**config.mk**
```make
export PLATFORM = asap7
export DESIGN_NAME = park_dir_decoder
export DESIGN_NICKNAME = d
export VERILOG_FILES = /design/src/rtl/park_dir_decoder.sv
export SDC_FILE = /design/constraint.sdc
export NUM_CORES = 1
export LEC_CHECK = 0
export CORE_AREA = 1 1 13.9 14.1
export CORNER = BC
export DETAILED_ROUTE_END_ITERATION = 8
export DIE_AREA = 0 0 14.9 15.1
export DONT_BUFFER_PORTS = 1
export SYNTH_ARGS = -nofsm -noshare
export SYNTH_HDL_FRONTEND = slang
export SYNTH_SLANG_ARGS = --single-unit
```
**constraint.sdc**
```tcl
# times in ps, capacitances in fF
create_clock -name clk -period 220 [get_ports clk]
set_clock_uncertainty 5 [all_clocks]
set_input_delay 33 -clock clk [delete_from_list [all_inputs] [get_ports clk]]
set_output_delay 33 -clock clk [all_outputs]
set_load 10 [all_outputs]
```
**src/rtl/park_dir_decoder.sv**
```systemverilog
// park_dir_decoder: gate-lane direction decoder for the parking counter.
// Each raw beam is synchronised and debounced. The debounced pair {db_a, db_b} then
// drives a passage-tracking FSM that emits one-cycle entry/exit/fault pulses.
// Optional feature macro: PARK_DIR_TIMEOUT_EN. When defined, a passage that takes
// longer than TIMEOUT_CYCLES is aborted with a fault.
module park_dir_decoder #(
  parameter int unsigned DEBOUNCE_CYCLES = 100000,
  parameter int unsigned TIMEOUT_CYCLES  = 500000000
) (
  input  logic clk,
  input  logic reset,
  input  logic beam_a,
  input  logic beam_b,
  output logic entry_pulse,
  output logic exit_pulse,
  output logic fault_pulse,
  output logic busy
);

  localparam int unsigned CntW = $clog2(DEBOUNCE_CYCLES + 1);
  localparam logic [CntW-1:0] DbMax = CntW'(DEBOUNCE_CYCLES - 1);

  typedef enum logic [2:0] {
    StIdle,
    StInA,
    StInAb,
    StInB,
    StOutB,
    StOutAb,
    StOutA,
    StWaitClr
  } state_e;

  // Bit 1 is beam A and bit 0 is beam B, so db_q is directly the {db_a, db_b} pair.
  logic [1:0]      raw;
  logic [1:0]      meta_q, sync_q, db_q;
  logic [CntW-1:0] cnt_q [2];

  state_e state_q, state_d;
  logic   entry_d, exit_d, fault_d;
  logic   entry_q, exit_q, fault_q, busy_q;
  logic   tmo_hit;

  assign raw = {beam_a, beam_b};

  // Two-flop synchroniser and per-beam debounce counter.
  always_ff @(posedge clk or posedge reset) begin
    if (reset) begin
      meta_q   <= '0;
      sync_q   <= '0;
      db_q     <= '0;
      cnt_q[0] <= '0;
      cnt_q[1] <= '0;
    end else begin
      meta_q <= raw;
      sync_q <= meta_q;
      for (int i = 0; i < 2; i++) begin
        if (sync_q[i] == db_q[i]) begin
          cnt_q[i] <= '0;
        end else if (cnt_q[i] == DbMax) begin
          db_q[i]  <= sync_q[i];
          cnt_q[i] <= '0;
        end else begin
          cnt_q[i] <= cnt_q[i] + CntW'(1);
        end
      end
    end
  end

`ifdef PARK_DIR_TIMEOUT_EN
  localparam int unsigned TCntW = $clog2(TIMEOUT_CYCLES + 1);
  localparam logic [TCntW-1:0] TmoMax = TCntW'(TIMEOUT_CYCLES - 1);

  logic [TCntW-1:0] tcnt_q;
  logic             in_passage;

  assign in_passage = (state_q != StIdle) && (state_q != StWaitClr);
  assign tmo_hit    = in_passage && (tcnt_q == TmoMax);

  // Passage duration counter; idle and wait-for-clear states hold it at zero.
  always_ff @(posedge clk or posedge reset) begin
    if (reset) begin
      tcnt_q <= '0;
    end else if (!in_passage) begin
      tcnt_q <= '0;
    end else begin
      tcnt_q <= tcnt_q + TCntW'(1);
    end
  end
`else
  logic unused_timeout_cfg;
  assign unused_timeout_cfg = ^TIMEOUT_CYCLES;
  assign tmo_hit = 1'b0;
`endif

  // Next-state decode of the debounced pair; the pulses are decided with the transition.
  always_comb begin
    state_d = state_q;
    entry_d = 1'b0;
    exit_d  = 1'b0;
    fault_d = 1'b0;
    unique case (state_q)
      StIdle: begin
        case (db_q)
          2'b10:   state_d = StInA;
          2'b01:   state_d = StOutB;
          2'b11:   begin state_d = StWaitClr; fault_d = 1'b1; end
          default: ;
        endcase
      end
      StInA: begin
        case (db_q)
          2'b11:   state_d = StInAb;
          2'b00:   state_d = StIdle;
          2'b01:   begin state_d = StWaitClr; fault_d = 1'b1; end
          default: ;
        endcase
      end
      StInAb: begin
        case (db_q)
          2'b01:   state_d = StInB;
          2'b10:   state_d = StInA;
          2'b00:   begin state_d = StWaitClr; fault_d = 1'b1; end
          default: ;
        endcase
      end
      StInB: begin
        case (db_q)
          2'b00:   begin state_d = StIdle; entry_d = 1'b1; end
          2'b11:   state_d = StInAb;
          2'b10:   begin state_d = StWaitClr; fault_d = 1'b1; end
          default: ;
        endcase
      end
      StOutB: begin
        case (db_q)
          2'b11:   state_d = StOutAb;
          2'b00:   state_d = StIdle;
          2'b10:   begin state_d = StWaitClr; fault_d = 1'b1; end
          default: ;
        endcase
      end
      StOutAb: begin
        case (db_q)
          2'b10:   state_d = StOutA;
          2'b01:   state_d = StOutB;
          2'b00:   begin state_d = StWaitClr; fault_d = 1'b1; end
          default: ;
        endcase
      end
      StOutA: begin
        case (db_q)
          2'b00:   begin state_d = StIdle; exit_d = 1'b1; end
          2'b11:   state_d = StOutAb;
          2'b01:   begin state_d = StWaitClr; fault_d = 1'b1; end
          default: ;
        endcase
      end
      StWaitClr: begin
        if (db_q == 2'b00) state_d = StIdle;
      end
      default: state_d = StIdle;
    endcase
    // Timeout overrides whatever the sequence decode chose this cycle.
    if (tmo_hit) begin
      state_d = StWaitClr;
      entry_d = 1'b0;
      exit_d  = 1'b0;
      fault_d = 1'b1;
    end
  end

  // State and registered outputs.
  always_ff @(posedge clk or posedge reset) begin
    if (reset) begin
      state_q <= StIdle;
      entry_q <= 1'b0;
      exit_q  <= 1'b0;
      fault_q <= 1'b0;
      busy_q  <= 1'b0;
    end else begin
      state_q <= state_d;
      entry_q <= entry_d;
      exit_q  <= exit_d;
      fault_q <= fault_d;
      busy_q  <= (state_d != StIdle);
    end
  end

  assign entry_pulse = entry_q;
  assign exit_pulse  = exit_q;
  assign fault_pulse = fault_q;
  assign busy        = busy_q;

endmodule

```
==> results.cfg, run 1 <==
[detailed_routing]
m3_length_um = 290
wl_um = 601
drc = 0
detail_route.iter0.violations = 46
vias = 2460
vias_per_cell = 6.029
post_drt_wl_per_cell_um = 1.473
m2Wirelength_um = 262
route.antenna.remaining_nets = 0
m4WireLength_um = 37
detail_route.first_pass.iterations = 3

[synth]
synth-seq-area-share_pct = 47.53
asyncSetResetFlopFracSynth_pct = 100.0
synth_compound_gate_area_share_pct = 13.81
syn-instance-count = 250
synth-xor-area-share_pct = 5.173
simple_gate_share_of_the_synthesized_area_pct = 26.37
synth_comb_area_leader = simple AND/OR/NAND/NOR gates
synth_cell_types = 34
synth_adder_area_share_pct = 0
synth.cell_area_um2 = 37.49
syn_avg_cell_area_um2 = 0.1499
synth_flop_cell = DFFASRHQNx1_ASAP7_75t_R
synth-warning-count = 1
yosys_register_bits = 47

[timing]
period_minus_slack_ps = 208.2
slew_viol_final = 0
finalSetupViolCount = 0
achievable-frequency_ghz = 4.803
slew_headroom_pct = 66.45
min_period_over_period_pct = 94.63
whs_ps = -1.111
worst_slew_pin_slew_ps = 107.4
rsz0062_at_grt = no
finalHoldViolations = 3
finalSetupTns_ps = 0

[run_status]
result_of_the_run = finished with violations
failed_checks = negative hold slack

[power_and_ir_drop]
max-vdd-ir-drop_mv = 2.938
p_leak_nw = 19.83
powerDensity_nw_per_um2 = 9297

[clocking]
clk_transition_reported_paths_ps = 21
ctsHoldBuffers = 6
cts_post_setup_buffers_inserted = 0
cts_made_buffers = 5
h-tree-depth = 2
tritoncts_num_sinks = 47
cts_tree = built
ctsRootBufferMaster = BUFx4_ASAP7_75t_R
clkLatencyLatePin_ps = 45
clockBufferDepth = 2
number_of_resized_instances_in_the_post_cts_repair_step = 0

[worst_setup_path]
path_cells = OR5x1, OR5x1, XOR2x2, AND2x2
cp_slowest_stage_delay_ps = 54
crit_arrival_ps = 235
path_buf_inv = 0
worst_setup_path_start_kind = flop
timing.critical_path.max_delay_family = simple AND/OR/NAND/NOR gates
critPathRequiredTime_ps = 247
crit_slowest_cell = OR5x1_ASAP7_75t_R
critPathMaxFanout = 8
worst-setup-path-type = flop to flop
critPathMostFrequentCell = OR5x1_ASAP7_75t_R
critical_path.endpoint_type = flop

[global_route]
global_route.overflow_total = 0
grt_pass1_vias = 2321
grtUsageTotal_pct = 3.495
grt_start_max_net_pins = 48
grt_first_pass_wirelength_um = 1055

[floorplanning]
coreArea_um2 = 166.6
overall_die_area_um2 = 225.0
top_level_ports = 8
die-width_um = 14.90
rows = 48
die_h_um = 15.10
initial_core_util_pct = 22.51

[cells_and_area]
n_antenna_cell = 0
layout.cells.most_common_list = DFFASRHQNx1_ASAP7_75t_R, TIEHIx1_ASAP7_75t_R, INVx1_ASAP7_75t_R
finish.instance_area_um2 = 43.61
layout.nets = 315
layout-drive-gt1-share_pct = 24.04
area.growth.synth_to_final_pct = 16.34

[job]
cap_viol_max_count = 0

[hold_path]
worst_hold_class = primary input to async pin

[place]
dp_hpwl_um = 423.7
postPlaceCellArea_um2 = 42.43
port_buffers = 0
finalWeightedCongestion = 0.5006
cell usage after synthesis, types with 8 or more instances:
cell	n	area share (%)
AND3x1_ASAP7_75t_R	20	4.7
AND4x1_ASAP7_75t_R	8	2.2
AND2x2_ASAP7_75t_R	11	2.6
OR4x1_ASAP7_75t_R	15	4.1
INVx1_ASAP7_75t_R	33	3.9
DFFASRHQNx1_ASAP7_75t_R	47	48
NAND2x1_ASAP7_75t_R	11	2.6
OAI21x1_ASAP7_75t_R	10	3.1
OR3x1_ASAP7_75t_R	11	2.6
AO21x1_ASAP7_75t_R	9	2.1
final timing paths:
kind,from,to,slack [ps],cells past startpoint
max in group asynchronous,reset,cnt_q[30],183,2
setup reg to reg,cnt_q[3],cnt_q[10],12,4
hold reg to reg,meta_q[0],sync_q[0],27,1
min in group clk,beam_b,meta_q[0],5,3
setup / recovery,cnt_q[3],cnt_q[10],12,4
hold / removal,reset,cnt_q[12],-1,2
layer usage:
layer / part of all wire, % / GRT usage, %
M7: 0 / 0
M6: 0 / 0
M5: 1.8 / 0.9550
M4: 6.2 / 1.195
M3: 48 / 6.668
M2: 44 / 8.234
logic make-up (layout without fill, tap and decap cells):
| family | after synthesis | count (layout) |
|---|---|---|
| compound gates | 42 | 42 |
| xor+xnor | 12 | 12 |
| buf+inv | 46 | 62 |
| flops | 47 | 47 |
| simple gates | 102 | 102 |
| other cells | 1 | 47 |
flip-flops by register name, indices dropped and copies added (netlist names):
| signal | count |
|---|---|
| cnt_q | 34 |
| meta_q | 2 |
| state_q | 3 |
| busy | 1 |
| db_q | 2 |
| exit_pulse | 1 |
| sync_q | 2 |
| fault_pulse | 1 |
| entry_pulse | 1 |
report_power, final:
part	total, mW	switching, mW	internal [mW]
sequential	0.193	0.00285	0.190
clock	0.175	0.112	0.0627
combinational	0.0381	0.0240	0.0141
total	0.405	0.139	0.267
cell type report:
cell class                 instances  area [um2]
sequential                        47       17.82
inverter                          33       1.443
fill                             737       123.0
clock inverter                     3      0.2333
tap                               96       2.799
tie                               47       2.056
clock buffer                       5      0.5103
multi-input combinational        156       17.00
timing repair buffer              21       1.750
per-stage QoR:
stage | worst slack, ps | power (mW) | util [%] | instances
floorplan | 18.44 | 0.2276 | - | 296
global placement | 16.00 | 0.2346 | 25.47 | 394
detailed placement | 14.44 | 0.2348 | 25.47 | 394
CTS | 10.99 | 0.4107 | 26.18 | 408
global route | 5.114 | 0.4222 | 26.18 | 408
finish | 11.80 | 0.4054 | 26.18 | 408
Power figures use the tool's default switching activity.
==> inputs of run 2 (changes only) <==
CORE_AREA = 1.2 1.2 14.1 14.3   (was 1 1 13.9 14.1)
DIE_AREA = 0 0 15.3 15.5   (was 0 0 14.9 15.1)
==> results.cfg, run 2 (synthesized netlist as in run 1, its figures left out) <==
[run_status]
result_of_the_run = finished with violations
failed_checks = negative hold slack

[cells_and_area]
largest_reg_flops = 34
multi_input_area_um2 = 17.00
max_flop_register = cnt_q
layout.nets = 315
regArea_um2 = 17.82
final.fill_count = 700
largest_registers_in_the_final_layout = cnt_q x34, state_q x3
layout-drive-gt1-share_pct = 24.04
layout.cells.most_common_list = DFFASRHQNx1_ASAP7_75t_R, TIEHIx1_ASAP7_75t_R, INVx1_ASAP7_75t_R
n_antenna_cell = 0
finalNonFillerCells = 406
area.growth.synth_to_final_pct = 16.84

[clocking]
clk_transition_reported_paths_ps = 20
ctsRootBufferMaster = BUFx4_ASAP7_75t_R
cts_tree = built
clockBufferDepth = 2
tritoncts_num_sinks = 47
clkLatencyLatePin_ps = 44
h-tree-depth = 2
number_of_resized_instances_in_the_post_cts_repair_step = 0
cts_made_buffers = 5

[power_and_ir_drop]
sw_frac_of_total_pct = 29.74
combPwrFrac_pct = 8.5
clkPwrFrac_pct = 48.0
p_leak_nw = 20.12
netSwitchingPower_mw = 0.1320
powerDensity_nw_per_um2 = 10130
p_seq_share_pct = 43.5
max-vdd-ir-drop_mv = 2.510
cell_internal_pwr_mw = 0.3116

[detailed_routing]
detail_route.first_pass.iterations = 3
post_drt_wl_per_cell_um = 1.507
detail_route.iter0.violations = 64
route.antenna.remaining_nets = 0
vias = 2456
vias_per_cell = 6.049
wl_um = 612
drc = 0

[timing]
rsz0062_at_grt = no
period_minus_slack_ps = 202.6
min_period_over_period_pct = 92.07
worst_slew_pin_slew_ps = 113.3
slew_viol_final = 0
achievable-frequency_ghz = 4.937
slew_headroom_pct = 64.59
finalSetupViolCount = 0
whs_ps = -1.667
finalHoldViolations = 4
finalSetupTns_ps = 0

[global_route]
grt_first_pass_wirelength_um = 1047
grt_start_max_net_pins = 48
grt_pass1_vias = 2329
global_route.overflow_total = 0
grtUsageTotal_pct = 3.281

[floorplanning]
rows = 47
top_level_ports = 8
overall_die_area_um2 = 237.2
die_h_um = 15.50
die-width_um = 15.30
initial_core_util_pct = 22.98
coreArea_um2 = 163.1

[worst_setup_path]
crit_arrival_ps = 228
critPathRequiredTime_ps = 246
worst_setup_path_start_kind = flop
critPathMaxFanout = 5
worst-setup-path-type = flop to flop
critical_path.endpoint_type = flop

[place]
placedCellCount = 392
port_buffers = 0
dp_hpwl_um = 436.7
finalWeightedCongestion = 0.5243

[hold_path]
worst_hold_class = primary input to async pin

[job]
cap_viol_max_count = 0
[run 2: changes by cell type in the layout (fill, tap and decap cells not counted), sizes merged]
cell,change
INV,-2
BUF,+2
[run 2: power by group through the flow]
stage,Sequential (mW),Combinational (mW),Clock (mW)
finish,0.193,0.0376,0.213
global placement,0.199,0.0349,0
detailed placement,0.199,0.0353,0
floorplan,0.201,0.0267,0
global route,0.193,0.0403,0.228
CTS,0.193,0.0377,0.219
[run 2: cell type report]
cell class / instances / area share, %
Sequential cell: 47 / 40.68
Tie cell: 47 / 4.694
Tap cell: 94 / 6.258
Multi-Input combinational cell: 156 / 38.81
Inverter: 33 / 3.296
Clock inverter: 1 / 0.1664
Clock buffer: 7 / 2.097
Timing Repair Buffer: 21 / 3.995
[run 2: worst paths after layout]
path                            from   endpoint  slack, ps  depth (start not counted)
setup reg to reg            cnt_q[2]   cnt_q[9]         17                          5
setup / recovery            cnt_q[2]   cnt_q[9]         17                          5
min in group clk              beam_a  meta_q[1]          5                          3
max in group asynchronous      reset  cnt_q[28]        181                          2
hold reg to reg            meta_q[1]  sync_q[1]         26                          1
hold / removal                 reset  cnt_q[31]         -2                          2
[run 2: what timing repair did]
| action | 4_1_cts | 5_1_grt |
|---|---|---|
| hold buffers | 6 | 0 |
| endpoints found under the hold margin | 2 | 0 |
| setup buffers | 0 | 0 |
[run 2: metal layers]
metal	share of wire [%]	wire, um	GRT usage (%)
M2	43	263	7.751
M3	50	306	6.301
M4	5.4	33	1.110
M5	1.5	9	0.8524
M6	0	0	0
M7	0	0	0
[run 2: critical path, stage by stage, from the launching register on]
cell and delay, ps:
DFFASRHQNx1_ASAP7_75t_R 51, OR5x1_ASAP7_75t_R 46, BUFx3_ASAP7_75t_R 22, OR5x1_ASAP7_75t_R 37, NAND2x1_ASAP7_75t_R 9, AND3x1_ASAP7_75t_R 18
[run 2: per-stage QoR]
stage	hold slack (ps)	cell area (um2)	utilization, %	power (mW)	worst slack [ps]
after detailed placement	18.09	42.37	25.98	0.2345	22.06
after global routing	2.422	43.80	26.86	0.4616	13.96
after global placement	18.09	42.37	25.98	0.2341	22.89
final	-1.667	43.80	26.86	0.4436	17.44
after floorplan	18.03	39.50	-	0.2276	18.44
after CTS	2.681	43.80	26.86	0.4496	17.94
==> inputs of run 3 (changes only) <==
ABC_AREA = 1   (was not set)
CORE_AREA = 1.2 1.2 14.4 14.6   (was 1.2 1.2 14.1 14.3)
DIE_AREA = 0 0 15.6 15.8   (was 0 0 15.3 15.5)
==> results.cfg, run 3 <==
[run_status]
result_of_the_run = finished with violations
failed_checks = negative hold slack

[global_route]
grt_first_pass_wirelength_um = 1008
m3_track_usage_gr_pct = 6.252
global_route.peak_usage_layer = M2
grt.m4_usage_pct = 0.9189
grt_pass1_vias = 2300
grt.m2_usage_pct = 6.743
global_route.overflow_total = 0
grtUsageTotal_pct = 2.998
grt_start_max_net_pins = 35

[timing]
worst_slack_ps = 14.82
achievable-frequency_ghz = 4.874
period_minus_slack_ps = 205.2
finalHoldViolations = 2
finalSetupViolCount = 0
whs_ps = -0.1278
min_period_over_period_pct = 93.26
rsz0062_at_grt = no
slew_viol_final = 0
finalSetupTns_ps = 0
worst_slew_pin_slew_ps = 93.18
slew_headroom_pct = 70.88

[worst_setup_path]
rr_worst_depth = 10
crit_arrival_ps = 231
worst_setup_path_start_kind = flop
r2r_end = cnt_q[29]
critPathRequiredTime_ps = 246
timing.critical_path.from = cnt_q[17]
rr_startpoint = cnt_q[17]
ff2ff_setup_slack_ps = 15
worst-setup-path-type = flop to flop
critPathMaxFanout = 7
critical_path.endpoint_type = flop
worstSetupEndpoint = cnt_q[29]

[cells_and_area]
layout-drive-gt1-share_pct = 19.17
n_antenna_cell = 0
area.growth.synth_to_final_pct = 15.72
layout.nets = 342
max_flop_register = cnt_q
finalCoreUtilization_pct = 26.03
layout.cells.most_common_list = INVx1_ASAP7_75t_R, DFFASRHQNx1_ASAP7_75t_R, TIEHIx1_ASAP7_75t_R
layout.cells.most_common = INVx1_ASAP7_75t_R
final.fill_count = 754
largest_reg_flops = 34
largest_registers_in_the_final_layout = cnt_q x34, state_q x3

[synth]
syn_avg_cell_area_um2 = 0.1399
synth.cell_area_um2 = 39.05
synth-seq-area-share_pct = 45.63
yosys_register_bits = 47
yosys-top-cells-area = DFFASRHQNx1_ASAP7_75t_R, NAND2x1_ASAP7_75t_R, AND3x1_ASAP7_75t_R
synth-warning-count = 1
most_instantiated_library_cell_after_synthesis = INVx1_ASAP7_75t_R
synth_top_cells_by_count = INVx1_ASAP7_75t_R, DFFASRHQNx1_ASAP7_75t_R, NAND2x1_ASAP7_75t_R
asyncSetResetFlopFracSynth_pct = 100.0
synth_cell_types = 32
synth_flop_cell = DFFASRHQNx1_ASAP7_75t_R
syn-instance-count = 279
synth_top_cell_by_area = DFFASRHQNx1_ASAP7_75t_R
post-synth-top-area-fraction_pct = 45.63

[floorplanning]
initial_core_util_pct = 22.49
coreArea_um2 = 173.6
top_level_ports = 8
overall_die_area_um2 = 246.5
rows = 49
die-width_um = 15.60
die_h_um = 15.80

[detailed_routing]
drc = 0
detail_route.first_pass.iterations = 2
detail_route.iter0.violations = 23
wl_um = 574
vias = 2352
vias_per_cell = 5.382
post_drt_wl_per_cell_um = 1.314
route.antenna.remaining_nets = 0

[job]
cap_viol_max_count = 0

[clocking]
number_of_resized_instances_in_the_post_cts_repair_step = 0
tritoncts_num_sinks = 47
cts_made_buffers = 5
ctsRootBufferMaster = BUFx4_ASAP7_75t_R
cts_post_setup_buffers_inserted = 0
clkLatencyLatePin_ps = 44
clockBufferDepth = 2
h-tree-depth = 2
ctsHoldBuffers = 7
clk_transition_reported_paths_ps = 21
cts_tree = built

[hold_path]
worst_hold_class = primary input to async pin

[place]
pre_cts_ws_ps = 17.59
dp_hpwl_um = 435.4
port_buffers = 0
finalWeightedCongestion = 0.5205

[power_and_ir_drop]
powerDensity_nw_per_um2 = 9021
max-vdd-ir-drop_mv = 3.017
p_leak_nw = 19.72
-- run 3: cell types whose count changed in the layout (fill, tap and decap cells not counted), moves of 6 or more --
cell                 previous run  this run
OR5x1_ASAP7_75t_R               6         0
AND3x1_ASAP7_75t_R             20        30
OA211x2_ASAP7_75t_R             7         0
OR4x1_ASAP7_75t_R              15         6
AOI21x1_ASAP7_75t_R             2        12
NAND2x1_ASAP7_75t_R            11        35
OR3x1_ASAP7_75t_R              11         0
NAND2x2_ASAP7_75t_R             0         7
INVx1_ASAP7_75t_R              33        48
NOR2x2_ASAP7_75t_R              0        10
BUFx3_ASAP7_75t_R              15         2
NOR2x1_ASAP7_75t_R              4        24
-- run 3: cells by family (layout without fill, tap and decap cells) --
family / count (synthesis) / count (layout) / synth area share [%]
xor gates and xnor gates: 4 / 4 / 1.643
DFF: 47 / 47 / 45.63
AOI/OAI and AO/OA: 34 / 34 / 9.485
and+or+nand+nor: 138 / 138 / 36.18
other: 1 / 47 / 0.1120
buffers and inverters: 55 / 69 / 6.945
-- run 3: worst min-delay path by stage --
stage / from / end / slack (ps)
global placement: beam_a / meta_q[1] / 18
CTS: reset / meta_q[1] / 1
global route: reset / meta_q[1] / 1
finish: reset / meta_q[1] / -0.1
detailed placement: beam_a / meta_q[1] / 18
floorplan: beam_b / meta_q[0] / 18
-- run 3: cell type report --
cell class | instances | area [um2] | share of cell area (%)
tap | 98 | 2.858 | 6.325
multi-input combinational | 176 | 18.47 | 40.88
inverter | 50 | 2.231 | 4.937
timing repair buffer | 11 | 0.9769 | 2.162
sequential | 47 | 17.82 | 39.43
tie | 47 | 2.056 | 4.550
clock inverter | 2 | 0.1895 | 0.4195
clock buffer | 6 | 0.5832 | 1.291
-- run 3: worst max-delay path, stage by stage, from the launching register on --
cell and delay (ps):
DFFASRHQNx1_ASAP7_75t_R 54, NOR2x2_ASAP7_75t_R 16, NAND2x2_ASAP7_75t_R 16, NOR2x2_ASAP7_75t_R 12, NAND2x2_ASAP7_75t_R 17, NOR2x2_ASAP7_75t_R 13, NAND2x2_ASAP7_75t_R 20, INVx3_ASAP7_75t_R 8
NAND2x2_ASAP7_75t_R 11, NAND2x2_ASAP7_75t_R 9, NOR2x2_ASAP7_75t_R 7
-- run 3: metal layers --
metal / vias to the layer above / share of wire [%] / routed length [um]
M1: 947 / - / -
M2: 1341 / 43 / 248
M3: 57 / 51 / 292
M4: 7 / 4.4 / 25
M5: 0 / 1.2 / 7
M6: 0 / 0 / 0
M7: - / 0 / 0
-- run 3: report_power, final --
group | internal, mW | switching, mW | total, mW
logic | 0.0105 | 0.0251 | 0.0355
registers | 0.189 | 0.00486 | 0.194
clock network | 0.0673 | 0.111 | 0.178
total | 0.267 | 0.141 | 0.408
-- run 3: metrics by stage --
step,cells,total power [mW],area [um2]
floorplan,325,0.2289,41.06
global placement,422,0.2329,43.90
detailed placement,422,0.2332,43.90
CTS,437,0.4142,45.18
global route,437,0.4244,45.18
finish,437,0.4076,45.18
